File: config.mk
export PLATFORM = asap7
export DESIGN_NAME = multi_issue_iqueue
export DESIGN_NICKNAME = d
export VERILOG_FILES = /design/src/rtl/riscalar_pkg.sv /design/src/rtl/iqueue_mem.sv /design/src/rtl/multi_issue_iqueue.sv
export SDC_FILE = /design/constraint.sdc
export NUM_CORES = 1
export LEC_CHECK = 0
export ABC_AREA = 1
export BUFFER_PORTS_ARGS = -buffer_cell BUFx2_ASAP7_75t_R
export CORE_MARGIN = 2.5
export CORE_UTILIZATION = 60
export CORNER = TC
export DETAILED_ROUTE_END_ITERATION = 7
export PLACE_DENSITY = 0.81
export SLEW_MARGIN = 20
export SYNTH_ARGS = -nofsm -noshare
export SYNTH_HDL_FRONTEND = slang
export SYNTH_SLANG_ARGS = --single-unit
File: constraint.sdc
# times in ps, capacitances in fF
create_clock -name clk_in -period 730 [get_ports clk_in]
set_clock_uncertainty 5 [all_clocks]
set_input_delay 73 -clock clk_in [delete_from_list [all_inputs] [get_ports clk_in]]
set_output_delay 73 -clock clk_in [all_outputs]
set_load 1 [all_outputs]
File: src/rtl/riscalar_pkg.sv
// Shared constants for the riscalar front end: default datapath widths and the
// canonical NOP used to fill instruction lanes that carry no valid entry.
package riscalar_pkg;

    localparam int RV_INST_WIDTH = 32;
    localparam int RV_PC_WIDTH   = 32;
    localparam logic [31:0] RV_NOP = 32'h0000_0013;

endpackage

File: src/rtl/iqueue_mem.sv
// Instruction queue storage: multi-port write, asynchronous multi-port read.
// The array is deliberately left unreset; validity is tracked by the owner.
module iqueue_mem
    import riscalar_pkg::*;
#(
    parameter int DEPTH      = 8,
    parameter int INST_WIDTH = RV_INST_WIDTH,
    parameter int PC_WIDTH   = RV_PC_WIDTH,
    parameter int ENQ_WIDTH  = 2,
    parameter int DEQ_WIDTH  = 2,
    parameter int AW         = $clog2(DEPTH)
) (
    input  logic                            clk_in,
    input  logic [ENQ_WIDTH-1:0]            wr_en,
    input  logic [ENQ_WIDTH-1:0][AW-1:0]    wr_addr,
    input  logic [ENQ_WIDTH*INST_WIDTH-1:0] wr_inst,
    input  logic [ENQ_WIDTH*PC_WIDTH-1:0]   wr_pc,
    input  logic [DEQ_WIDTH-1:0][AW-1:0]    rd_addr,
    output logic [DEQ_WIDTH*INST_WIDTH-1:0] rd_inst,
    output logic [DEQ_WIDTH*PC_WIDTH-1:0]   rd_pc
);

    logic [INST_WIDTH-1:0] inst_mem [DEPTH];
    logic [PC_WIDTH-1:0]   pc_mem   [DEPTH];

    // Write addresses are always distinct in a given cycle, so lane order is irrelevant.
    always_ff @(posedge clk_in) begin
        for (int i = 0; i < ENQ_WIDTH; i++) begin
            if (wr_en[i]) begin
                inst_mem[wr_addr[i]] <= wr_inst[i*INST_WIDTH +: INST_WIDTH];
                pc_mem[wr_addr[i]]   <= wr_pc[i*PC_WIDTH +: PC_WIDTH];
            end
        end
    end

    for (genvar i = 0; i < DEQ_WIDTH; i++) begin : g_rd
        assign rd_inst[i*INST_WIDTH +: INST_WIDTH] = inst_mem[rd_addr[i]];
        assign rd_pc[i*PC_WIDTH +: PC_WIDTH]       = pc_mem[rd_addr[i]];
    end

endmodule

File: src/rtl/multi_issue_iqueue.sv
// Multi-issue instruction queue: up to ENQ_WIDTH writes and DEQ_WIDTH reads per
// cycle, oldest-first read lanes, flush and async reset clear the pointers only.
module multi_issue_iqueue
    import riscalar_pkg::*;
#(
    parameter int DEPTH      = 8,
    parameter int INST_WIDTH = RV_INST_WIDTH,
    parameter int PC_WIDTH   = RV_PC_WIDTH,
    parameter int ENQ_WIDTH  = 2,
    parameter int DEQ_WIDTH  = 2
) (
    input  logic                                clk_in,
    input  logic                                rst_n_in,
    input  logic                                flush_in,
    input  logic [ENQ_WIDTH-1:0]                enq_valid_in,
    input  logic [ENQ_WIDTH*INST_WIDTH-1:0]     enq_inst_in,
    input  logic [ENQ_WIDTH*PC_WIDTH-1:0]       enq_pc_in,
    output logic                                enq_ready_out,
    output logic [DEQ_WIDTH-1:0]                deq_valid_out,
    output logic [DEQ_WIDTH*INST_WIDTH-1:0]     deq_inst_out,
    output logic [DEQ_WIDTH*PC_WIDTH-1:0]       deq_pc_out,
    input  logic [$clog2(DEQ_WIDTH+1)-1:0]      deq_count_in,
    output logic [$clog2(DEPTH+1)-1:0]          count_out
);

    localparam int AW = $clog2(DEPTH);
    localparam int CW = $clog2(DEPTH+1);

    logic [AW-1:0] rd_ptr_q, wr_ptr_q;
    logic [CW-1:0] count_q;
    logic [CW-1:0] enq_num, enq_acc, deq_lanes, deq_req, deq_num;
    logic          prefix_open;
    logic          enq_fire;

    logic [ENQ_WIDTH-1:0]            wr_en;
    logic [ENQ_WIDTH-1:0][AW-1:0]    wr_addr;
    logic [DEQ_WIDTH-1:0][AW-1:0]    rd_addr;
    logic [DEQ_WIDTH*INST_WIDTH-1:0] rd_inst;
    logic [DEQ_WIDTH*PC_WIDTH-1:0]   rd_pc;

    // Only the contiguous run of valid lanes starting at lane 0 is honoured.
    always_comb begin
        enq_num     = '0;
        prefix_open = 1'b1;
        for (int i = 0; i < ENQ_WIDTH; i++) begin
            if (prefix_open && enq_valid_in[i]) begin
                enq_num = enq_num + CW'(1);
            end else begin
                prefix_open = 1'b0;
            end
        end
    end

    assign enq_ready_out = (count_q <= CW'(DEPTH - ENQ_WIDTH));
    assign enq_fire      = enq_ready_out && !flush_in;
    assign enq_acc       = enq_ready_out ? enq_num : '0;

    assign deq_lanes = (count_q > CW'(DEQ_WIDTH)) ? CW'(DEQ_WIDTH) : count_q;
    assign deq_req   = CW'(deq_count_in);
    assign deq_num   = (deq_req > deq_lanes) ? deq_lanes : deq_req;

    for (genvar i = 0; i < ENQ_WIDTH; i++) begin : g_wr
        assign wr_en[i]   = enq_fire && (CW'(i) < enq_num);
        assign wr_addr[i] = wr_ptr_q + AW'(i);
    end

    // Invalid lanes present a NOP so downstream decode never sees stale words.
    for (genvar i = 0; i < DEQ_WIDTH; i++) begin : g_rd
        assign rd_addr[i]       = rd_ptr_q + AW'(i);
        assign deq_valid_out[i] = (count_q > CW'(i));
        assign deq_inst_out[i*INST_WIDTH +: INST_WIDTH] =
            deq_valid_out[i] ? rd_inst[i*INST_WIDTH +: INST_WIDTH] : INST_WIDTH'(RV_NOP);
        assign deq_pc_out[i*PC_WIDTH +: PC_WIDTH] =
            deq_valid_out[i] ? rd_pc[i*PC_WIDTH +: PC_WIDTH] : '0;
    end

    always_ff @(posedge clk_in or negedge rst_n_in) begin
        if (!rst_n_in) begin
            rd_ptr_q <= '0;
            wr_ptr_q <= '0;
            count_q  <= '0;
        end else if (flush_in) begin
            rd_ptr_q <= '0;
            wr_ptr_q <= '0;
            count_q  <= '0;
        end else begin
            rd_ptr_q <= rd_ptr_q + AW'(deq_num);
            wr_ptr_q <= wr_ptr_q + AW'(enq_acc);
            count_q  <= count_q + enq_acc - deq_num;
        end
    end

    assign count_out = count_q;

    iqueue_mem #(
        .DEPTH      (DEPTH),
        .INST_WIDTH (INST_WIDTH),
        .PC_WIDTH   (PC_WIDTH),
        .ENQ_WIDTH  (ENQ_WIDTH),
        .DEQ_WIDTH  (DEQ_WIDTH),
        .AW         (AW)
    ) u_mem (
        .clk_in  (clk_in),
        .wr_en   (wr_en),
        .wr_addr (wr_addr),
        .wr_inst (enq_inst_in),
        .wr_pc   (enq_pc_in),
        .rd_addr (rd_addr),
        .rd_inst (rd_inst),
        .rd_pc   (rd_pc)
    );

endmodule

File: asap7_excerpts/config.mk
# Excerpt of asap7/config.mk
# A value set with ?= is a default, which the design's own settings replace.
export DONT_USE_CELLS          = *x1p*_ASAP7* *xp*_ASAP7*
export DONT_USE_CELLS          += SDF* ICG*
export PLACE_DENSITY ?= 0.60
export MIN_ROUTING_LAYER       ?= M2
export MIN_CLK_ROUTING_LAYER   ?= M4
export MAX_ROUTING_LAYER       ?= M7
File: asap7_excerpts/tech.lef
# Excerpt of asap7/lef/asap7_tech_1x_201209.lef
LAYER M1
  TYPE ROUTING ;
  DIRECTION VERTICAL ;
  PITCH 0.036 ;
  WIDTH 0.018 ;
END M1
LAYER M2
  TYPE ROUTING ;
  DIRECTION HORIZONTAL ;
  WIDTH 0.018 ;
  PITCH 0.045 0.036 ;
END M2
LAYER M3
  TYPE ROUTING ;
  DIRECTION VERTICAL ;
  PITCH 0.036 ;
  WIDTH 0.018 ;
END M3
LAYER M4
  TYPE ROUTING ;
  DIRECTION HORIZONTAL ;
  PITCH 0.048 ;
  WIDTH 0.024 ;
END M4
LAYER M5
  TYPE ROUTING ;
  DIRECTION VERTICAL ;
  PITCH 0.048 ;
  WIDTH 0.024 ;
END M5
LAYER M6
  TYPE ROUTING ;
  DIRECTION HORIZONTAL ;
  PITCH 0.064 ;
  WIDTH 0.032 ;
END M6
LAYER M7
  TYPE ROUTING ;
  DIRECTION VERTICAL ;
  PITCH 0.064 ;
  WIDTH 0.032 ;
  TYPE ROUTING ;
  DIRECTION VERTICAL ;
END M7
# Excerpt of asap7/lef/asap7sc7p5t_28_R_1x_220121a.lef
SITE asap7sc7p5t
  CLASS CORE ;
  SIZE 0.054 BY 0.270 ;
END asap7sc7p5t
File: asap7_excerpts/setRC.tcl
# Excerpt of asap7/setRC.tcl
# Resistance in kohm and capacitance in fF, per um of wire. Final timing uses extracted values instead.
set_layer_rc -layer M2 -resistance 4.62311E-02 -capacitance 1.84542E-01
set_layer_rc -layer M3 -resistance 3.63251E-02 -capacitance 1.53955E-01
set_layer_rc -layer M4 -resistance 2.03083E-02 -capacitance 1.89434E-01
set_layer_rc -layer M5 -resistance 1.93005E-02 -capacitance 1.71593E-01
set_layer_rc -layer M6 -resistance 1.18619E-02 -capacitance 1.76146E-01
set_layer_rc -layer M7 -resistance 1.25311E-02 -capacitance 1.47030E-01
set_wire_rc -signal -resistance 3.23151E-02 -capacitance 1.73323E-01
set_wire_rc -clock -resistance 5.13971E-02 -capacitance 1.44549E-01
File: asap7_excerpts/cells.lib
/* Parts of the Liberty data used for synthesis and timing (excerpt, values as in the source). It
   holds, for a selection of cell families, the type with the most instances after synthesis of run
   1. It also covers part of the worst setup path after synthesis of run 1. Delay tables are given
   for some arcs of that path, cut to the rows and columns near its slews and loads. Of an arc's
   conditions, only those that set its delay on the path are kept. Further tables are examples, with
   their first few index points only. Units and nominal conditions, the same in each file, are given
   once. Other cells, attributes and tables are omitted. */
/* asap7/lib/NLDM/asap7sc7p5t_AO_RVT_TT_nldm_211120.lib.gz */
library (asap7sc7p5t_AO_RVT_TT_nldm_211120) {
  delay_model : table_lookup;
  capacitive_load_unit (1,ff);
  leakage_power_unit : "1pW";
  time_unit : "1ps";
  voltage_unit : "1V";
  nom_temperature : 25;
  nom_voltage : 0.7;
  operating_conditions (PVT_0P7V_25C) {
    process : 1;
    temperature : 25;
    voltage : 0.7;
  }
  lu_table_template (delay_template_7x7_x1) {
    variable_1 : input_net_transition;
    variable_2 : total_output_net_capacitance;
  }
  cell (AOI21x1_ASAP7_75t_R) {
    area : 0.11664;
    pin (Y) {
      direction : output;
      function : "(!A1 * !B) + (!A2 * !B)";
      timing () {
        related_pin : "B";
        timing_sense : negative_unate;
        timing_type : combinational;
        when : "(A1 * !A2)";
        cell_fall (delay_template_7x7_x1) {
          index_1 ("20, 40");
          index_2 ("1.44, 2.88");
          values ( \
            "13.32, 17.3159", \
            "17.6991, 23.159" \
          );
        }
      }
    }
    pin (A1) {
      direction : input;
      capacitance : 1.11252;
    }
    pin (A2) {
      direction : input;
      capacitance : 0.963289;
    }
    pin (B) {
      direction : input;
      capacitance : 1.13437;
    }
  }
  cell (AOI22x1_ASAP7_75t_R) {
    area : 0.1458;
    leakage_power () {
      value : 176.342;
    }
    pin (Y) {
      direction : output;
      function : "(!A1 * !B1) + (!A1 * !B2) + (!A2 * !B1) + (!A2 * !B2)";
    }
    pin (A1) {
      direction : input;
      capacitance : 1.07125;
    }
    pin (A2) {
      direction : input;
      capacitance : 1.20547;
    }
    pin (B1) {
      direction : input;
      capacitance : 0.977455;
    }
    pin (B2) {
      direction : input;
      capacitance : 1.12135;
    }
  }
}
/* asap7/lib/NLDM/asap7sc7p5t_INVBUF_RVT_TT_nldm_220122.lib.gz */
library (asap7sc7p5t_INVBUF_RVT_TT_nldm_211120) {
  lu_table_template (delay_template_7x7_x1) {
    variable_1 : input_net_transition;
    variable_2 : total_output_net_capacitance;
  }
  cell (BUFx2_ASAP7_75t_R) {
    area : 0.0729;
    leakage_power () {
      value : 136.426;
    }
    pin (Y) {
      direction : output;
      function : "A";
    }
    pin (A) {
      direction : input;
      capacitance : 0.534279;
    }
  }
  cell (INVx1_ASAP7_75t_R) {
    area : 0.04374;
    leakage_power () {
      value : 51.1588;
    }
    pin (Y) {
      direction : output;
      function : "!A";
      timing () {
        related_pin : "A";
        timing_sense : negative_unate;
        timing_type : combinational;
        cell_rise (delay_template_7x7_x1) {
          index_1 ("20, 40");
          index_2 ("1.44, 2.88, 5.76");
          values ( \
            "15.2686, 21.1646, 32.4575", \
            "20.6986, 28.2361, 39.9619" \
          );
        }
      }
    }
    pin (A) {
      direction : input;
      capacitance : 0.619928;
    }
  }
}
/* asap7/lib/NLDM/asap7sc7p5t_OA_RVT_TT_nldm_211120.lib.gz */
library (asap7sc7p5t_OA_RVT_TT_nldm_211120) {
  lu_table_template (delay_template_7x7_x1) {
    variable_1 : input_net_transition;
    variable_2 : total_output_net_capacitance;
  }
  cell (OAI21x1_ASAP7_75t_R) {
    area : 0.11664;
    pin (Y) {
      direction : output;
      function : "(!A1 * !A2) + (!B)";
      timing () {
        related_pin : "A2";
        timing_sense : negative_unate;
        timing_type : combinational;
        cell_rise (delay_template_7x7_x1) {
          index_1 ("20, 40, 80");
          index_2 ("0.72, 1.44");
          values ( \
            "14.1583, 17.2087", \
            "17.7709, 21.4119", \
            "22.9054, 27.3503" \
          );
        }
      }
    }
    pin (A1) {
      direction : input;
      capacitance : 1.1124;
    }
    pin (A2) {
      direction : input;
      capacitance : 0.952497;
    }
    pin (B) {
      direction : input;
      capacitance : 1.25069;
    }
  }
}
/* asap7/lib/NLDM/asap7sc7p5t_SEQ_RVT_TT_nldm_220123.lib */
library (asap7sc7p5t_SEQ_RVT_TT_nldm_220123) {
  lu_table_template (delay_template_7x7) {
    variable_1 : input_net_transition;
    variable_2 : total_output_net_capacitance;
  }
  power_lut_template (passive_power_template_7x1) {
    variable_1 : input_transition_time;
  }
  cell (DFFASRHQNx1_ASAP7_75t_R) {
    area : 0.37908;
    pin (QN) {
      direction : output;
      function : "IQN";
      timing () {
        related_pin : "CLK";
        timing_sense : non_unate;
        timing_type : rising_edge;
        cell_fall (delay_template_7x7) {
          index_1 ("5, 10");
          index_2 ("1.44, 2.88, 5.76");
          values ( \
            "58.133, 67.2161, 80.6453", \
            "59.8579, 68.9454, 82.3745" \
          );
        }
      }
    }
    pin (CLK) {
      direction : input;
      capacitance : 0.462899;
    }
    pin (D) {
      direction : input;
      capacitance : 0.561679;
    }
    pin (RESETN) {
      direction : input;
      capacitance : 0.73979;
    }
    pin (SETN) {
      direction : input;
      capacitance : 1.07945;
    }
    ff (IQN,IQNN) {
      clear : "!SETN";
      clocked_on : "CLK";
      next_state : "!D";
      preset : "!RESETN";
    }
  }
  cell (DFFHQNx1_ASAP7_75t_R) {
    area : 0.2916;
    leakage_power () {
      value : 229.737;
    }
    pin (QN) {
      direction : output;
      function : "IQN";
    }
    pin (CLK) {
      direction : input;
      capacitance : 0.474736;
      internal_power () {
        when : "(!D * !QN)";
        fall_power (passive_power_template_7x1) {
          index_1 ("5, 10");
          values ( \
            "0.573837, 0.570405" \
          );
        }
      }
    }
    pin (D) {
      direction : input;
      capacitance : 0.558822;
    }
    ff (IQN,IQNN) {
      clocked_on : "CLK";
      next_state : "!D";
    }
  }
}
/* asap7/lib/NLDM/asap7sc7p5t_SIMPLE_RVT_TT_nldm_211120.lib.gz */
library (asap7sc7p5t_SIMPLE_RVT_TT_nldm_211120) {
  lu_table_template (delay_template_7x7_x1) {
    variable_1 : input_net_transition;
    variable_2 : total_output_net_capacitance;
  }
  cell (NAND2x1_ASAP7_75t_R) {
    area : 0.08748;
    leakage_power () {
      value : 91.2355;
    }
    pin (Y) {
      direction : output;
      function : "(!A) + (!B)";
      timing () {
        related_pin : "A";
        timing_sense : negative_unate;
        timing_type : combinational;
        cell_rise (delay_template_7x7_x1) {
          index_1 ("20, 40, 80");
          index_2 ("1.44, 2.88, 5.76");
          values ( \
            "18.7545, 24.5881, 36.0576", \
            "25.3203, 32.1452, 43.7216", \
            "34.8475, 43.9521, 58.3469" \
          );
        }
      }
    }
    pin (A) {
      direction : input;
      capacitance : 0.990183;
    }
    pin (B) {
      direction : input;
      capacitance : 0.990331;
    }
  }
  cell (NOR2x1_ASAP7_75t_R) {
    area : 0.08748;
    pin (Y) {
      direction : output;
      function : "(!A * !B)";
      timing () {
        related_pin : "B";
        timing_sense : negative_unate;
        timing_type : combinational;
        cell_rise (delay_template_7x7_x1) {
          index_1 ("5, 10, 20");
          index_2 ("0.72, 1.44, 2.88");
          values ( \
            "8.21993, 11.1629, 16.8677", \
            "9.71345, 12.7294, 18.3724", \
            "12.2779, 15.8252, 21.623" \
          );
        }
      }
    }
    pin (A) {
      direction : input;
      capacitance : 1.00136;
    }
    pin (B) {
      direction : input;
      capacitance : 1.01718;
    }
  }
  cell (XOR2x2_ASAP7_75t_R) {
    area : 0.16038;
    pin (Y) {
      direction : output;
      function : "(A * !B) + (!A * B)";
      timing () {
        related_pin : "A";
        timing_sense : negative_unate;
        timing_type : combinational;
        when : "B";
        cell_rise (delay_template_7x7_x1) {
          index_1 ("20, 40");
          index_2 ("1.44, 2.88");
          values ( \
            "37.0541, 40.8184", \
            "42.2355, 46.0374" \
          );
        }
      }
    }
    pin (A) {
      direction : input;
      capacitance : 0.920837;
    }
    pin (B) {
      direction : input;
      capacitance : 0.972031;
    }
  }
}
# Use of the excerpt's cells after synthesis of run 1
# synth_cells_by_type
cell_type,n,area_um2
NAND2x1,755,66.047
AOI22x1,569,82.960
DFFHQNx1,512,149.299
BUFx2,427,31.128
INVx1,413,18.065
NOR2x1,55,4.811
OAI21x1,22,2.566
DFFASRHQNx1,10,3.791
AOI21x1,7,0.816
XOR2x2,2,0.321
other types (25),1483,164.958
total,4255,524.763

# Slew, load and delay along the worst setup path after synthesis of run 1
# OpenSTA, ideal clock, no wires.
# synth_path_start
kind,register -> register
launch_clock_arrival_ps,0.0
# synth_path_arcs
cell_type,arc,edges,input_slew_ps,fanout,load_fF,cell_delay_ps,out_arrival_ps
DFFASRHQNx1,CLK->QN,rise->fall,0.0,4,4.83,74.6,74.6
NAND2x1,A->Y,fall->rise,50.6,2,1.61,28.7,103.3
NOR2x1,B->Y,rise->fall,30.4,8,4.55,28.8,132.1
INVx1,A->Y,fall->rise,38.4,3,1.59,21.1,153.2
AND2x2,B->Y,rise->rise,24.2,2,1.58,25.5,178.7
NOR2x1,A->Y,rise->fall,12.7,4,3.49,20.7,199.4
XOR2x2,A->Y,fall->rise,29.1,2,1.48,39.5,238.9
AND2x2,B->Y,rise->rise,13.1,2,2.79,25.4,264.3
FAx1,A->CON,rise->fall,17.7,2,1.75,24.2,288.4
INVx1,A->Y,fall->rise,35.9,3,2.89,26.8,315.3
AOI21x1,B->Y,rise->fall,32.9,2,2.27,19.0,334.2
OAI21x1,A2->Y,fall->rise,29.3,1,0.99,17.1,351.3
NAND2x1,B->Y,rise->fall,20.5,1,1.01,11.5,362.8
NOR2x1,B->Y,fall->rise,13.1,1,0.56,9.8,372.6
# synth_capture
arrival_time_ps,372.6
t_required_ps,703.9
slack_ps,331.3

==> impl_metrics.prom, run 1 <==
# TYPE chip_impl_metric gauge
chip_impl_info{name="status",value="finished with violations"} 1
chip_impl_info{name="violations",value="slew limit"} 1
chip_impl_metric{name="finalMaxSlewViolations",unit=""} 49
chip_impl_metric{name="multi_input_area",unit="um2"} 314
chip_impl_metric{name="power.leakage",unit="nW"} 507
chip_impl_metric{name="yosysSeqAreaShare",unit="%"} 29.2
chip_impl_metric{name="yosys.cell_types.count",unit=""} 35
chip_impl_metric{name="floorplan.initialDensity",unit="%"} 61.0
chip_impl_metric{name="routed_wire_length_per_instance",unit="um"} 3.20
chip_impl_metric{name="core_area",unit="um2"} 860
chip_impl_metric{name="netlist_instances",unit=""} 4255
chip_impl_metric{name="powerDensity",unit="nW/um2"} 10200
chip_impl_metric{name="number_of_antenna_repair_diodes",unit=""} 0
chip_impl_metric{name="detail_route.wirelength",unit="mm"} 14.7
chip_impl_metric{name="drv.max_cap_violation_count",unit=""} 0
chip_impl_metric{name="drt_iter0_markers",unit=""} 897
chip_impl_metric{name="buffer_ports.inserted",unit=""} 269
chip_impl_info{name="ys_top_cells_by_area",value="DFFHQNx1 28%, AOI22x1 16%, NAND2x1 13%"} 1
chip_impl_info{name="rsz0062_at_grt",value="no"} 1
chip_impl_info{name="synthMostInstantiatedCell",value="NAND2x1"} 1
chip_impl_metric{name="place.gp.congestion",unit=""} 0.572
chip_impl_metric{name="fin_nets",unit=""} 4436
chip_impl_info{name="root_buffer",value="BUFx8"} 1
chip_impl_info{name="setup.worst_path.end_class",value="primary output"} 1
chip_impl_metric{name="num-fill-cells",unit=""} 4491
chip_impl_metric{name="drive_gt1_share",unit="%"} 31.4
chip_impl_metric{name="fin_crit",unit="ps"} 677
chip_impl_info{name="worstSetupStartpointType",value="flop"} 1
chip_impl_metric{name="chipHeight",unit="um"} 34.6
chip_impl_metric{name="setup_violations",unit=""} 0
chip_impl_metric{name="die_w",unit="um"} 34.6
chip_impl_metric{name="yosysWarningCount",unit=""} 1
chip_impl_metric{name="final-instance-count-excl-fill",unit=""} 4594
chip_impl_metric{name="critPathMaxFanout",unit=""} 62
chip_impl_metric{name="place_inst",unit=""} 4369
chip_impl_metric{name="std_cell_rows",unit=""} 108
chip_impl_metric{name="setup_tns",unit="ps"} 0
chip_impl_metric{name="num_io_pins",unit=""} 270
chip_impl_metric{name="hold_violations",unit=""} 0
chip_impl_metric{name="cts.htree.levels",unit=""} 1
chip_impl_metric{name="first_global_vias",unit=""} 35900
chip_impl_metric{name="remaining_drc_errors",unit=""} 0
chip_impl_info{name="critical_path_class",value="flop to primary output"} 1
chip_impl_metric{name="drt.antenna.violating_nets",unit=""} 0
chip_impl_metric{name="cpPeakStageDelay",unit="ps"} 105
chip_impl_metric{name="layout.area.seq",unit="um2"} 153
chip_impl_metric{name="detailroute.via_count",unit=""} 41100
chip_impl_metric{name="post_cts_hold_buffer_count",unit=""} 157
chip_impl_metric{name="worst-endpoint-arrival",unit="ps"} 599
chip_impl_metric{name="syn_avg_cell_area",unit="um2"} 0.123
chip_impl_metric{name="global_route.usage.total",unit="%"} 14.1
chip_impl_metric{name="grt_max_degree",unit=""} 199
chip_impl_info{name="synth.top_cells.by_count",value="755 x NAND2x1, 569 x AOI22x1, 512 x DFFHQNx1, 427 x BUFx2, 413 x INVx1"} 1
chip_impl_metric{name="synth_async_sr_flop_share",unit="%"} 1.92
chip_impl_metric{name="final_min_period_over_clock_period",unit="%"} 92.8
chip_impl_metric{name="ffs_latches_synth",unit=""} 522
chip_impl_metric{name="clock-sinks",unit=""} 522
chip_impl_metric{name="final_util",unit="%"} 63.8
chip_impl_info{name="critical_path.cell_chain",value="INVx4 -> AO21x1 -> NAND2x1 -> INVx3 -> AOI211x1 -> NOR2x1 -> OA21x2 -> BUFx2"} 1
chip_impl_info{name="min-delay-path-class",value="primary input to async pin"} 1
chip_impl_metric{name="worst_slew_margin_rel",unit="%"} -8.99
chip_impl_info{name="crit_slowest_cell",value="INVx3"} 1
chip_impl_info{name="clock_tree_from_tritoncts",value="built"} 1
chip_impl_metric{name="route.m3.wl",unit="mm"} 7.08
chip_impl_metric{name="fmax",unit="MHz"} 1480
chip_impl_metric{name="clock_insertion_delay_at_the_later_pin_of_the_skew_report",unit="ps"} 108
chip_impl_metric{name="cts.reportedPaths.clkPinSlew",unit="ps"} 19
chip_impl_metric{name="globalRoute.totalOverflow",unit=""} 0
chip_impl_info{name="ys.flop_type",value="DFFHQNx1"} 1
chip_impl_metric{name="tritoncts.num_buffers",unit=""} 30
chip_impl_metric{name="max-vdd-ir-drop",unit="mV"} 6.36
chip_impl_info{name="netlist.top_cell.by_area",value="DFFHQNx1"} 1
chip_impl_metric{name="route.detailed.vias_per_inst",unit=""} 8.95
chip_impl_metric{name="layout-area-overhead-vs-synth",unit="%"} 4.53
chip_impl_metric{name="post_synthesis_instance_area",unit="um2"} 525
chip_impl_metric{name="required_time_reported_for_the_critical_path_endpoint",unit="ps"} 652
chip_impl_metric{name="max_slew.worst_pin.slew",unit="ps"} 349
chip_impl_metric{name="post-dp-hpwl",unit="mm"} 8.11
chip_impl_metric{name="synthDominantCellAreaShare",unit="%"} 28.5
chip_impl_metric{name="cts.path.max_buffers",unit=""} 3
chip_impl_metric{name="m4_wirelength",unit="mm"} 2.57
chip_impl_metric{name="grt_pass1_wl",unit="mm"} 21.3
chip_impl_metric{name="postCtsSetupRepairBufs",unit=""} 0
chip_impl_metric{name="first_pass_detailed_route_iteration_total",unit=""} 4
chip_impl_metric{name="cts_resized",unit=""} 0
chip_impl_metric{name="floorplan.die_area",unit="um2"} 1200
chip_impl_metric{name="wl_m2",unit="mm"} 4.62
[where the power goes]
group	total (mW)	switching [mW]	internal (mW)	leakage (nW)
clock network	0.703	0.324	0.380	20.9
logic	3.34	1.73	1.60	370
registers	1.58	0.156	1.42	117
total	5.62	2.21	3.40	507
[cell families (layout without fill, tap and decap cells)]
group | after synthesis | count (layout) | synth area share, %
AO/OA/AOI/OAI | 1415 | 1415 | 33.3
XOR/XNOR | 2 | 2 | 0.0611
adder cells (fa/ha/maj) | 2 | 2 | 0.0778
buffers and inverters | 910 | 969 | 11.0
flip-flops | 522 | 522 | 29.2
other | 1 | 10 | 0.00834
AND/OR/NAND/NOR | 1403 | 1403 | 26.3
[critical path, delay by kind of cell (launching register included)]
family	cells	cell delay (ps)
buffers and inverters	3	203
flip-flops	1	90
AO/OA/AOI/OAI	3	120
AND/OR/NAND/NOR	2	48
[layout make-up]
class,instances,area share [%]
Multi-Input combinational cell,2822,57.2
Sequential cell,522,27.9
Timing Repair Buffer,497,7.44
Inverter,416,3.36
Clock buffer,51,2.39
Tap cell,271,1.44
Clock inverter,5,0.170
Tie cell,10,0.0797
[sequential cells by signal (all words and copies together), names as in the netlist]
signal          count
count_out           4
wr_ptr_q            3
rd_ptr_q            3
u_mem.inst_mem    256
u_mem.pc_mem      256
[stage by stage]
step | instance area (um2) | setup slack [ps] | hold slack [ps] | power (mW)
after floorplan | 525 | 331 | 46.8 | 4.28
after global placement | 521 | 166 | 60.2 | 4.85
after detailed placement | 521 | 152 | 60.2 | 4.87
after CTS | 546 | 66.6 | 0.00476 | 5.56
after global routing | 549 | 47.5 | 0.0257 | 5.77
final | 549 | 52.7 | 2.73 | 5.62
[layout by cell type (no fill, tap or decap), types with 4 or more instances in the layout]
cell type and count:
AND2x2 33, AO21x1 150, DFFHQNx1 512, OA21x2 367, NOR2x2 8, BUFx3 27, AOI22x1 569, AO32x1 15
NOR2x1 55, NAND3x1 6, INVx3 4, TIEHIx1 10, AND2x4 5, BUFx16f 28, OA211x2 141, AND3x1 64
BUFx2 440, AO22x1 117, OAI21x1 22, NAND2x2 234, DFFASRHQNx1 10, BUFx24 6, BUFx10 17, NAND2x1 755
OR3x1 238, AOI21x1 7, BUFx6f 25, INVx1 408, AOI211x1 21
[per-layer routing]
metal,vias up,GRT usage [%],part of all wire [%]
M1,14600,-,-
M2,22200,32.9,31
M3,3994,28.7,48
M4,342,4.28,17
M5,6,2.52,2.8
M6,0,0.0256,0.020
M7,-,0,0
[path summary, 6_finish.rpt]
path                       slack, ps                             to  depth (start not counted)                           from
min reg2reg                       60  u_mem.pc_mem[7][15]$_DFFE_PP_                          2  u_mem.pc_mem[7][15]$_DFFE_PP_
min                                3         count_out[3]$_DFF_PN0_                          4                       rst_n_in
max reg2reg                      114  u_mem.pc_mem[1][23]$_DFFE_PP_                         10         count_out[0]$_DFF_PN0_
min in group clk_in                3  u_mem.pc_mem[6][12]$_DFFE_PP_                          3                  enq_pc_in[12]
max                               53                 deq_pc_out[63]                          8          rd_ptr_q[0]$_DFF_PN0_
max in group asynchronous        692          rd_ptr_q[0]$_DFF_PN0_                          4                       rst_n_in
Note: power is estimated with default switching activity, not from simulation.
==> run 2: changes to the inputs <==
--- a/config.mk
+++ b/config.mk
@@ -7,12 +7,15 @@
 export LEC_CHECK = 0
 export ABC_AREA = 1
 export BUFFER_PORTS_ARGS = -buffer_cell BUFx2_ASAP7_75t_R
+export CORE_ASPECT_RATIO = 0.8
 export CORE_MARGIN = 2.5
 export CORE_UTILIZATION = 60
 export CORNER = TC
 export DETAILED_ROUTE_END_ITERATION = 7
-export PLACE_DENSITY = 0.81
+export PLACE_DENSITY = 0.8
 export SLEW_MARGIN = 20
 export SYNTH_ARGS = -nofsm -noshare
 export SYNTH_HDL_FRONTEND = slang
+export SYNTH_HIERARCHICAL = 1
+export SYNTH_MINIMUM_KEEP_SIZE = 0
 export SYNTH_SLANG_ARGS = --single-unit
==> run 2 against run 1 <==
Effect of this change:
- flip-flop and latch count unchanged
- highest routed layer is now M7
- the run now ends clean
- maximum frequency decreased by 6.4%
- die area grew 27%
- via count is 25% higher
- critical endpoint is now deq_pc_out[14]
==> impl_metrics.prom, run 2 <==
# TYPE chip_impl_metric gauge
chip_impl_info{name="status",value="finished, final reports clean"} 1
chip_impl_metric{name="cts.htree.levels",unit=""} 1
chip_impl_metric{name="hold_violations",unit=""} 0
chip_impl_info{name="clock_tree_from_tritoncts",value="built"} 1
chip_impl_metric{name="drt.antenna.violating_nets",unit=""} 0
chip_impl_metric{name="number_of_antenna_repair_diodes",unit=""} 0
chip_impl_metric{name="yosys.cell_types.count",unit=""} 33
chip_impl_metric{name="detail_route.wirelength",unit="mm"} 19.1
chip_impl_metric{name="cts.path.max_buffers",unit=""} 3
chip_impl_metric{name="setup_tns",unit="ps"} 0
chip_impl_metric{name="drive_gt1_share",unit="%"} 18.3
chip_impl_info{name="worstSetupStartpointType",value="flop"} 1
chip_impl_metric{name="core_area",unit="um2"} 1130
chip_impl_info{name="critical_path_class",value="flop to primary output"} 1
chip_impl_metric{name="detailroute.via_count",unit=""} 51400
chip_impl_metric{name="floorplan.die_area",unit="um2"} 1510
chip_impl_metric{name="layout-area-overhead-vs-synth",unit="%"} 2.41
chip_impl_metric{name="fin_nets",unit=""} 6052
chip_impl_metric{name="drv.max_cap_violation_count",unit=""} 0
chip_impl_metric{name="grt_max_degree",unit=""} 222
chip_impl_metric{name="synth_async_sr_flop_share",unit="%"} 1.92
chip_impl_metric{name="critPathMaxFanout",unit=""} 78
chip_impl_info{name="setup.worst_path.end_class",value="primary output"} 1
chip_impl_metric{name="first_pass_detailed_route_iteration_total",unit=""} 7
chip_impl_metric{name="globalRoute.totalOverflow",unit=""} 0
chip_impl_info{name="synth.top_cells.by_count",value="1,030 x OAI21x1, 772 x AOI21x1, 726 x NOR2x1, 725 x NAND2x1, 605 x INVx1"} 1
chip_impl_metric{name="r2r_slack",unit="ps"} 174
chip_impl_metric{name="grt_pass1_wl",unit="mm"} 27.9
chip_impl_metric{name="m4_wirelength",unit="mm"} 2.66
chip_impl_metric{name="post-dp-hpwl",unit="mm"} 11.7
chip_impl_metric{name="num-fill-cells",unit=""} 5953
chip_impl_metric{name="yosysWarningCount",unit=""} 33
chip_impl_info{name="ys.flop_type",value="DFFHQNx1"} 1
chip_impl_metric{name="final_min_period_over_clock_period",unit="%"} 99.1
chip_impl_info{name="root_buffer",value="BUFx8"} 1
chip_impl_info{name="rr_startpoint",value="count_out[0]$_DFF_PN0_"} 1
chip_impl_info{name="min-delay-path-class",value="primary input to flop"} 1
chip_impl_metric{name="std_cell_rows",unit=""} 111
chip_impl_metric{name="setup_violations",unit=""} 0
chip_impl_metric{name="powerDensity",unit="nW/um2"} 9700
chip_impl_info{name="synthMostInstantiatedCell",value="OAI21x1"} 1
chip_impl_metric{name="post_synthesis_instance_area",unit="um2"} 689
chip_impl_metric{name="ffs_latches_synth",unit=""} 522
chip_impl_info{name="netlist.top_cell.by_area",value="DFFHQNx1"} 1
chip_impl_info{name="layout.cells.most_common",value="OAI21x1"} 1
chip_impl_metric{name="reg2regPathDepth",unit=""} 12
chip_impl_metric{name="clock-sinks",unit=""} 522
chip_impl_metric{name="max_slew.worst_pin.slew",unit="ps"} 303
chip_impl_metric{name="tritoncts.num_buffers",unit=""} 29
chip_impl_metric{name="synthDominantCellAreaShare",unit="%"} 21.7
chip_impl_metric{name="max-vdd-ir-drop",unit="mV"} 5.11
chip_impl_info{name="rsz0062_at_grt",value="no"} 1
chip_impl_metric{name="route.m3.wl",unit="mm"} 9.55
chip_impl_metric{name="routed_wire_length_per_instance",unit="um"} 3.07
chip_impl_metric{name="clock_insertion_delay_at_the_later_pin_of_the_skew_report",unit="ps"} 106
chip_impl_metric{name="fin_total_pwr",unit="mW"} 6.84
chip_impl_metric{name="netlist_instances",unit=""} 5941
chip_impl_metric{name="syn_avg_cell_area",unit="um2"} 0.116
chip_impl_metric{name="cts.reportedPaths.clkPinSlew",unit="ps"} 21
chip_impl_metric{name="yosysSeqAreaShare",unit="%"} 22.2
chip_impl_metric{name="worst-endpoint-arrival",unit="ps"} 645
chip_impl_metric{name="finalMaxSlewViolations",unit=""} 0
chip_impl_metric{name="preCtsSetupSlack",unit="ps"} 185
chip_impl_metric{name="num_io_pins",unit=""} 270
chip_impl_metric{name="fmax",unit="MHz"} 1380
chip_impl_info{name="ys_top_cells_by_area",value="DFFHQNx1 22%, OAI21x1 17%, AOI21x1 13%"} 1
chip_impl_metric{name="buffer_ports.inserted",unit=""} 269
chip_impl_metric{name="final_util",unit="%"} 62.3
chip_impl_metric{name="worst_slew_margin_rel",unit="%"} 5.21
chip_impl_metric{name="drt_iter0_markers",unit=""} 721
chip_impl_metric{name="place.gp.congestion",unit=""} 0.573
chip_impl_metric{name="global_route.usage.total",unit="%"} 14.6
chip_impl_metric{name="final.setup.worst_slack",unit="ps"} 6.52
chip_impl_metric{name="die_w",unit="um"} 42.9
chip_impl_info{name="worst_reg2reg_endpoint",value="u_mem/inst_mem[6][8]$_DFFE_PP_"} 1
chip_impl_metric{name="fin_crit",unit="ps"} 723
chip_impl_metric{name="route.detailed.vias_per_inst",unit=""} 8.27
chip_impl_metric{name="wl_m2",unit="mm"} 6.33
chip_impl_info{name="whs_endpoint",value="u_mem/pc_mem[5][20]$_DFFE_PP_"} 1
chip_impl_metric{name="floorplan.initialDensity",unit="%"} 60.8
chip_impl_info{name="worstHoldStart",value="enq_pc_in[20]"} 1
chip_impl_metric{name="required_time_reported_for_the_critical_path_endpoint",unit="ps"} 652
chip_impl_metric{name="chipHeight",unit="um"} 35.3
chip_impl_metric{name="power.leakage",unit="nW"} 620
chip_impl_metric{name="first_global_vias",unit=""} 46400
chip_impl_metric{name="whs_path_depth",unit=""} 3
chip_impl_info{name="most_frequent_cells_in_the_layout",value="1,030 x OAI21x1, 772 x AOI21x1, 726 x NOR2x1"} 1
chip_impl_metric{name="remaining_drc_errors",unit=""} 0
-- run 2: changes by cell type after synthesis, sizes merged, moves of 237 or more --
cell / before / now
AOI21: 7 / 772
OR3: 238 / 1
AND2: 38 / 448
NAND3: 8 / 450
OAI21: 22 / 1030
NOR2: 63 / 740
AOI22: 569 / 0
OA21: 367 / 0
NAND2: 989 / 736
-- run 2: per-layer routing --
layer	GRT usage, %	vias up	share of wire (%)
M1	-	18800	-
M2	33.0	28100	33
M3	31.4	4082	50
M4	3.56	401	14
M5	2.38	6	2.8
M6	0	2	0.068
M7	0	-	0.0052
-- run 2: critical path, stage by stage, from the launching register on --
cell,delay (ps)
DFFASRHQNx1,55
BUFx3,27
INVx6,24
BUFx24,48
BUFx24,52
BUFx24,57
AND2x2,58
NOR2x1,15
OAI21x1,13
NAND2x1,21
AND2x2,22
BUFx2,20
-- run 2: repair_timing --
action	4_1_cts	5_1_grt
hold endpoints to repair	447	4
setup endpoints to repair	0	13
resized for setup	0	2
setup buffers	0	3
hold buffers	148	3
-- run 2: cells by family after synthesis --
family	Yosys count	share of synthesized area [%]
fa+ha+maj	3	0.0889
other cells	1	0.00635
simple gates	2381	35.3
buf+inv	1217	11.6
compound gates	1811	30.7
xor+xnor	6	0.140
flops	522	22.2
-- run 2: metrics by stage --
stage	cells	hold slack [ps]	cell area, um2
floorplan	5950	46.8	689
global placement	6000	66.5	679
detailed placement	6003	67.0	680
CTS	6203	0.0145	703
global route	6213	0.135	705
finish	6213	4.99	705
-- run 2: how the worst max path moves through the flow --
stage,start,to,slack [ps],depth (start not counted)
2_1_floorplan,count_out[2]$_DFF_PN0_,u_mem/inst_mem[4][11]$_DFFE_PP_,346,12
3_3_place_gp,rd_ptr_q[1]$_DFF_PN0_,deq_pc_out[9],193,9
3_5_place_dp,rd_ptr_q[1]$_DFF_PN0_,deq_pc_out[8],185,9
4_1_cts,rd_ptr_q[1]$_DFF_PN0_,deq_pc_out[8],66,9
5_1_grt,rd_ptr_q[1]$_DFF_PN0_,deq_pc_out[14],14,11
6_report,rd_ptr_q[1]$_DFF_PN0_,deq_pc_out[14],7,11
-- run 2: final cells by class --
type,count,area (um2),area share (%)
clock buffer,48,11.9,1.68
clock inverter,4,0.569,0.0806
inverter,613,27.4,3.88
multi-input combinational,4201,455,64.6
sequential,522,153,21.7
tap,278,8.11,1.15
tie,10,0.437,0.0620
timing repair buffer,537,48.4,6.86
-- run 2: report_power, final --
group          switching, mW  internal (mW)
clock network          0.325          0.338
registers              0.145           1.53
logic                   2.74           1.77
total                   3.21           3.63
==> run 3: changes to the inputs <==
--- a/config.mk
+++ b/config.mk
@@ -8,11 +8,11 @@
 export ABC_AREA = 1
 export BUFFER_PORTS_ARGS = -buffer_cell BUFx2_ASAP7_75t_R
 export CORE_ASPECT_RATIO = 0.8
-export CORE_MARGIN = 2.5
 export CORE_UTILIZATION = 60
 export CORNER = TC
 export DETAILED_ROUTE_END_ITERATION = 7
 export PLACE_DENSITY = 0.8
+export REMOVE_ABC_BUFFERS = 1
 export SLEW_MARGIN = 20
 export SYNTH_ARGS = -nofsm -noshare
 export SYNTH_HDL_FRONTEND = slang
==> run 3 against run 2 <==
Effect of this change:
- largest power group unchanged
- worst setup slack improved by 63 ps
- clock power grew 5.3%
- critical path depth down 2
- the flow now finishes with violations (slew limit)
- sequential power about the same
- highest routed layer is now M6
==> impl_metrics.prom, run 3 (synthesized netlist as in run 2, its figures left out) <==
# TYPE chip_impl_metric gauge
chip_impl_metric{name="fmax",unit="MHz"} 1510
chip_impl_metric{name="fin_crit",unit="ps"} 661
chip_impl_metric{name="critPathMaxFanout",unit=""} 68
chip_impl_metric{name="core_area",unit="um2"} 1130
chip_impl_info{name="root_buffer",value="BUFx8"} 1
chip_impl_info{name="rr_startpoint",value="count_out[2]$_DFF_PN0_"} 1
chip_impl_metric{name="final_min_period_over_clock_period",unit="%"} 90.5
chip_impl_info{name="cp_common_cell",value="AND2x2"} 1
chip_impl_info{name="worst_reg2reg_endpoint",value="u_mem/inst_mem[4][8]$_DFFE_PP_"} 1
chip_impl_metric{name="whs",unit="ps"} 6.61
chip_impl_metric{name="routed_wire_length_per_instance",unit="um"} 2.94
chip_impl_metric{name="place_inst",unit=""} 6005
chip_impl_metric{name="std_cell_rows",unit=""} 111
chip_impl_metric{name="power.leakage",unit="nW"} 624
chip_impl_metric{name="global_route.usage.total",unit="%"} 16.8
chip_impl_metric{name="remaining_drc_errors",unit=""} 0
chip_impl_metric{name="first_global_vias",unit=""} 47800
chip_impl_info{name="most_frequent_cells_in_the_layout",value="1,030 x OAI21x1, 772 x AOI21x1, 726 x NOR2x1"} 1
chip_impl_metric{name="tritoncts.num_buffers",unit=""} 31
chip_impl_info{name="critical_path_class",value="flop to primary output"} 1
chip_impl_metric{name="place.gp.congestion",unit=""} 0.579
chip_impl_metric{name="hold_violations",unit=""} 0
chip_impl_metric{name="multi_input_area",unit="um2"} 455
chip_impl_info{name="clock_tree_from_tritoncts",value="built"} 1
chip_impl_metric{name="layout.area.seq",unit="um2"} 153
chip_impl_metric{name="drive_gt1_share",unit="%"} 19.0
chip_impl_metric{name="powerDensity",unit="nW/um2"} 9680
chip_impl_metric{name="floorplan.initialDensity",unit="%"} 60.8
chip_impl_info{name="status",value="finished with violations"} 1
chip_impl_metric{name="buffer_ports.inserted",unit=""} 269
chip_impl_metric{name="required_time_reported_for_the_critical_path_endpoint",unit="ps"} 652
chip_impl_info{name="crit_slowest_cell",value="DFFASRHQNx1"} 1
chip_impl_info{name="worstHoldStart",value="enq_pc_in[12]"} 1
chip_impl_metric{name="cts.reportedPaths.clkPinSlew",unit="ps"} 18
chip_impl_metric{name="r2r_slack",unit="ps"} 184
chip_impl_metric{name="finalMaxSlewViolations",unit=""} 81
chip_impl_metric{name="grt_pass1_wl",unit="mm"} 27.4
chip_impl_info{name="rsz0062_at_grt",value="no"} 1
chip_impl_metric{name="first_pass_detailed_route_iteration_total",unit=""} 6
chip_impl_metric{name="cpPeakStageDelay",unit="ps"} 85
chip_impl_metric{name="fin_total_pwr",unit="mW"} 6.87
chip_impl_metric{name="detail_route.wirelength",unit="mm"} 18.4
chip_impl_metric{name="fin_nets",unit=""} 6095
chip_impl_metric{name="post-dp-hpwl",unit="mm"} 11.1
chip_impl_info{name="violations",value="slew limit"} 1
chip_impl_metric{name="die_w",unit="um"} 39.9
chip_impl_metric{name="drv.max_cap_violation_count",unit=""} 0
chip_impl_metric{name="max_slew.worst_pin.slew",unit="ps"} 378
chip_impl_metric{name="power.combinational.fraction",unit="%"} 65.4
chip_impl_metric{name="cell_internal_power",unit="mW"} 3.66
chip_impl_info{name="critical_path.cell_chain",value="INVx4 -> BUFx10 -> BUFx24 -> AND2x2 -> NOR2x1 -> OAI21x1 -> NAND2x1 -> AND2x2 -> BUFx2"} 1
chip_impl_metric{name="floorplan.die_area",unit="um2"} 1290
chip_impl_metric{name="detailroute.via_count",unit=""} 51900
chip_impl_metric{name="cts.path.max_buffers",unit=""} 3
chip_impl_info{name="layout.cells.most_common",value="OAI21x1"} 1
chip_impl_metric{name="number_of_antenna_repair_diodes",unit=""} 0
chip_impl_metric{name="clock-sinks",unit=""} 522
chip_impl_info{name="worstSetupStartpointType",value="flop"} 1
chip_impl_metric{name="clock_insertion_delay_at_the_later_pin_of_the_skew_report",unit="ps"} 109
chip_impl_metric{name="cts_resized",unit=""} 0
chip_impl_metric{name="max-vdd-ir-drop",unit="mV"} 5.49
chip_impl_info{name="cpLargestDelayFamily",value="buffers and inverters"} 1
chip_impl_metric{name="drt_iter0_markers",unit=""} 670
chip_impl_info{name="min-delay-path-class",value="primary input to flop"} 1
chip_impl_metric{name="globalRoute.totalOverflow",unit=""} 0
chip_impl_metric{name="power.share.sequential",unit="%"} 24.4
chip_impl_metric{name="layout-area-overhead-vs-synth",unit="%"} 3.01
chip_impl_metric{name="num-fill-cells",unit=""} 5900
chip_impl_metric{name="num_io_pins",unit=""} 270
chip_impl_info{name="whs_endpoint",value="u_mem/pc_mem[5][12]$_DFFE_PP_"} 1
chip_impl_metric{name="power.net_switching",unit="mW"} 3.21
chip_impl_metric{name="chipHeight",unit="um"} 32.3
chip_impl_metric{name="drt.antenna.violating_nets",unit=""} 0
chip_impl_metric{name="cts.htree.levels",unit=""} 1
chip_impl_metric{name="reg2regPathDepth",unit=""} 12
chip_impl_info{name="setup.worst_path.end_class",value="primary output"} 1
chip_impl_metric{name="setup_violations",unit=""} 0
chip_impl_metric{name="power.switching_fraction",unit="%"} 46.7
chip_impl_metric{name="worst_slew_margin_rel",unit="%"} -18.2
chip_impl_metric{name="setup_tns",unit="ps"} 0
chip_impl_metric{name="route.detailed.vias_per_inst",unit=""} 8.29
chip_impl_metric{name="final-instance-count-excl-fill",unit=""} 6259
chip_impl_metric{name="grt_max_degree",unit=""} 131
chip_impl_metric{name="worst-endpoint-arrival",unit="ps"} 583
chip_impl_metric{name="whs_path_depth",unit=""} 3
chip_impl_metric{name="p_clk_share",unit="%"} 10.2
chip_impl_metric{name="critical_path_buf_inv_count",unit=""} 4
==> run 3: layout make-up <==
type | count | share of cell area [%]
Clock buffer | 48 | 1.73
Clock inverter | 9 | 0.199
Inverter | 613 | 3.85
Multi-Input combinational cell | 4201 | 64.2
Sequential cell | 522 | 21.6
Tap cell | 278 | 1.14
Tie cell | 10 | 0.0617
Timing Repair Buffer | 578 | 7.22
==> run 3: per-stage QoR <==
stage               util [%]  area (um2)  setup WS, ps
CTS                     62.3         706          72.2
global placement        59.9         678           194
detailed placement      59.9         678           192
global route            62.6         709          58.6
finish                  62.6         709          69.2
floorplan                  -         636         -3106
==> run 3: worst max-delay path by stage <==
stage                          startpoint          endpoint  slack [ps]  depth (start not counted)
detailed placement  rd_ptr_q[1]$_DFF_PN0_  deq_inst_out[48]         192                          9
global route        rd_ptr_q[1]$_DFF_PN0_    deq_pc_out[40]          59                          9
floorplan           rd_ptr_q[1]$_DFF_PN0_   deq_inst_out[0]       -3106                          7
CTS                 rd_ptr_q[1]$_DFF_PN0_  deq_inst_out[48]          72                          9
finish              rd_ptr_q[1]$_DFF_PN0_   deq_inst_out[3]          69                          9
global placement    rd_ptr_q[1]$_DFF_PN0_  deq_inst_out[48]         194                          9
==> run 3: metal layers <==
metal	up-vias	track usage (%)	part of all wire [%]	routed length (um)
M1	18900	-	-	-
M2	28200	41.3	34	6200
M3	4410	34.5	48	8870
M4	341	4.00	16	2930
M5	8	1.82	2.0	370
M6	0	0.0674	0.049	9
M7	-	0	0	0
==> run 3: power groups by stage <==
stage | clock network, mW | registers (mW) | logic [mW]
finish | 0.698 | 1.68 | 4.50
global route | 0.718 | 1.69 | 4.67
detailed placement | 0 | 1.71 | 4.34
floorplan | 0 | 1.69 | 4.05
global placement | 0 | 1.70 | 4.30
CTS | 0.693 | 1.68 | 4.42
==> run 3: worst reg2reg max path, delay by kind of cell, from the launching register on <==
kind | cells | stage delay (ps)
and+or+nand+nor | 7 | 282
buffers and inverters | 3 | 104
DFF | 1 | 95
AOI/OAI and AO/OA | 2 | 42
==> run 3: what timing repair did <==
item,in CTS,in global routing
hold buffers,183,1
endpoints found under the hold margin,484,2
endpoints found under the setup margin,0,0
setup buffers,0,0
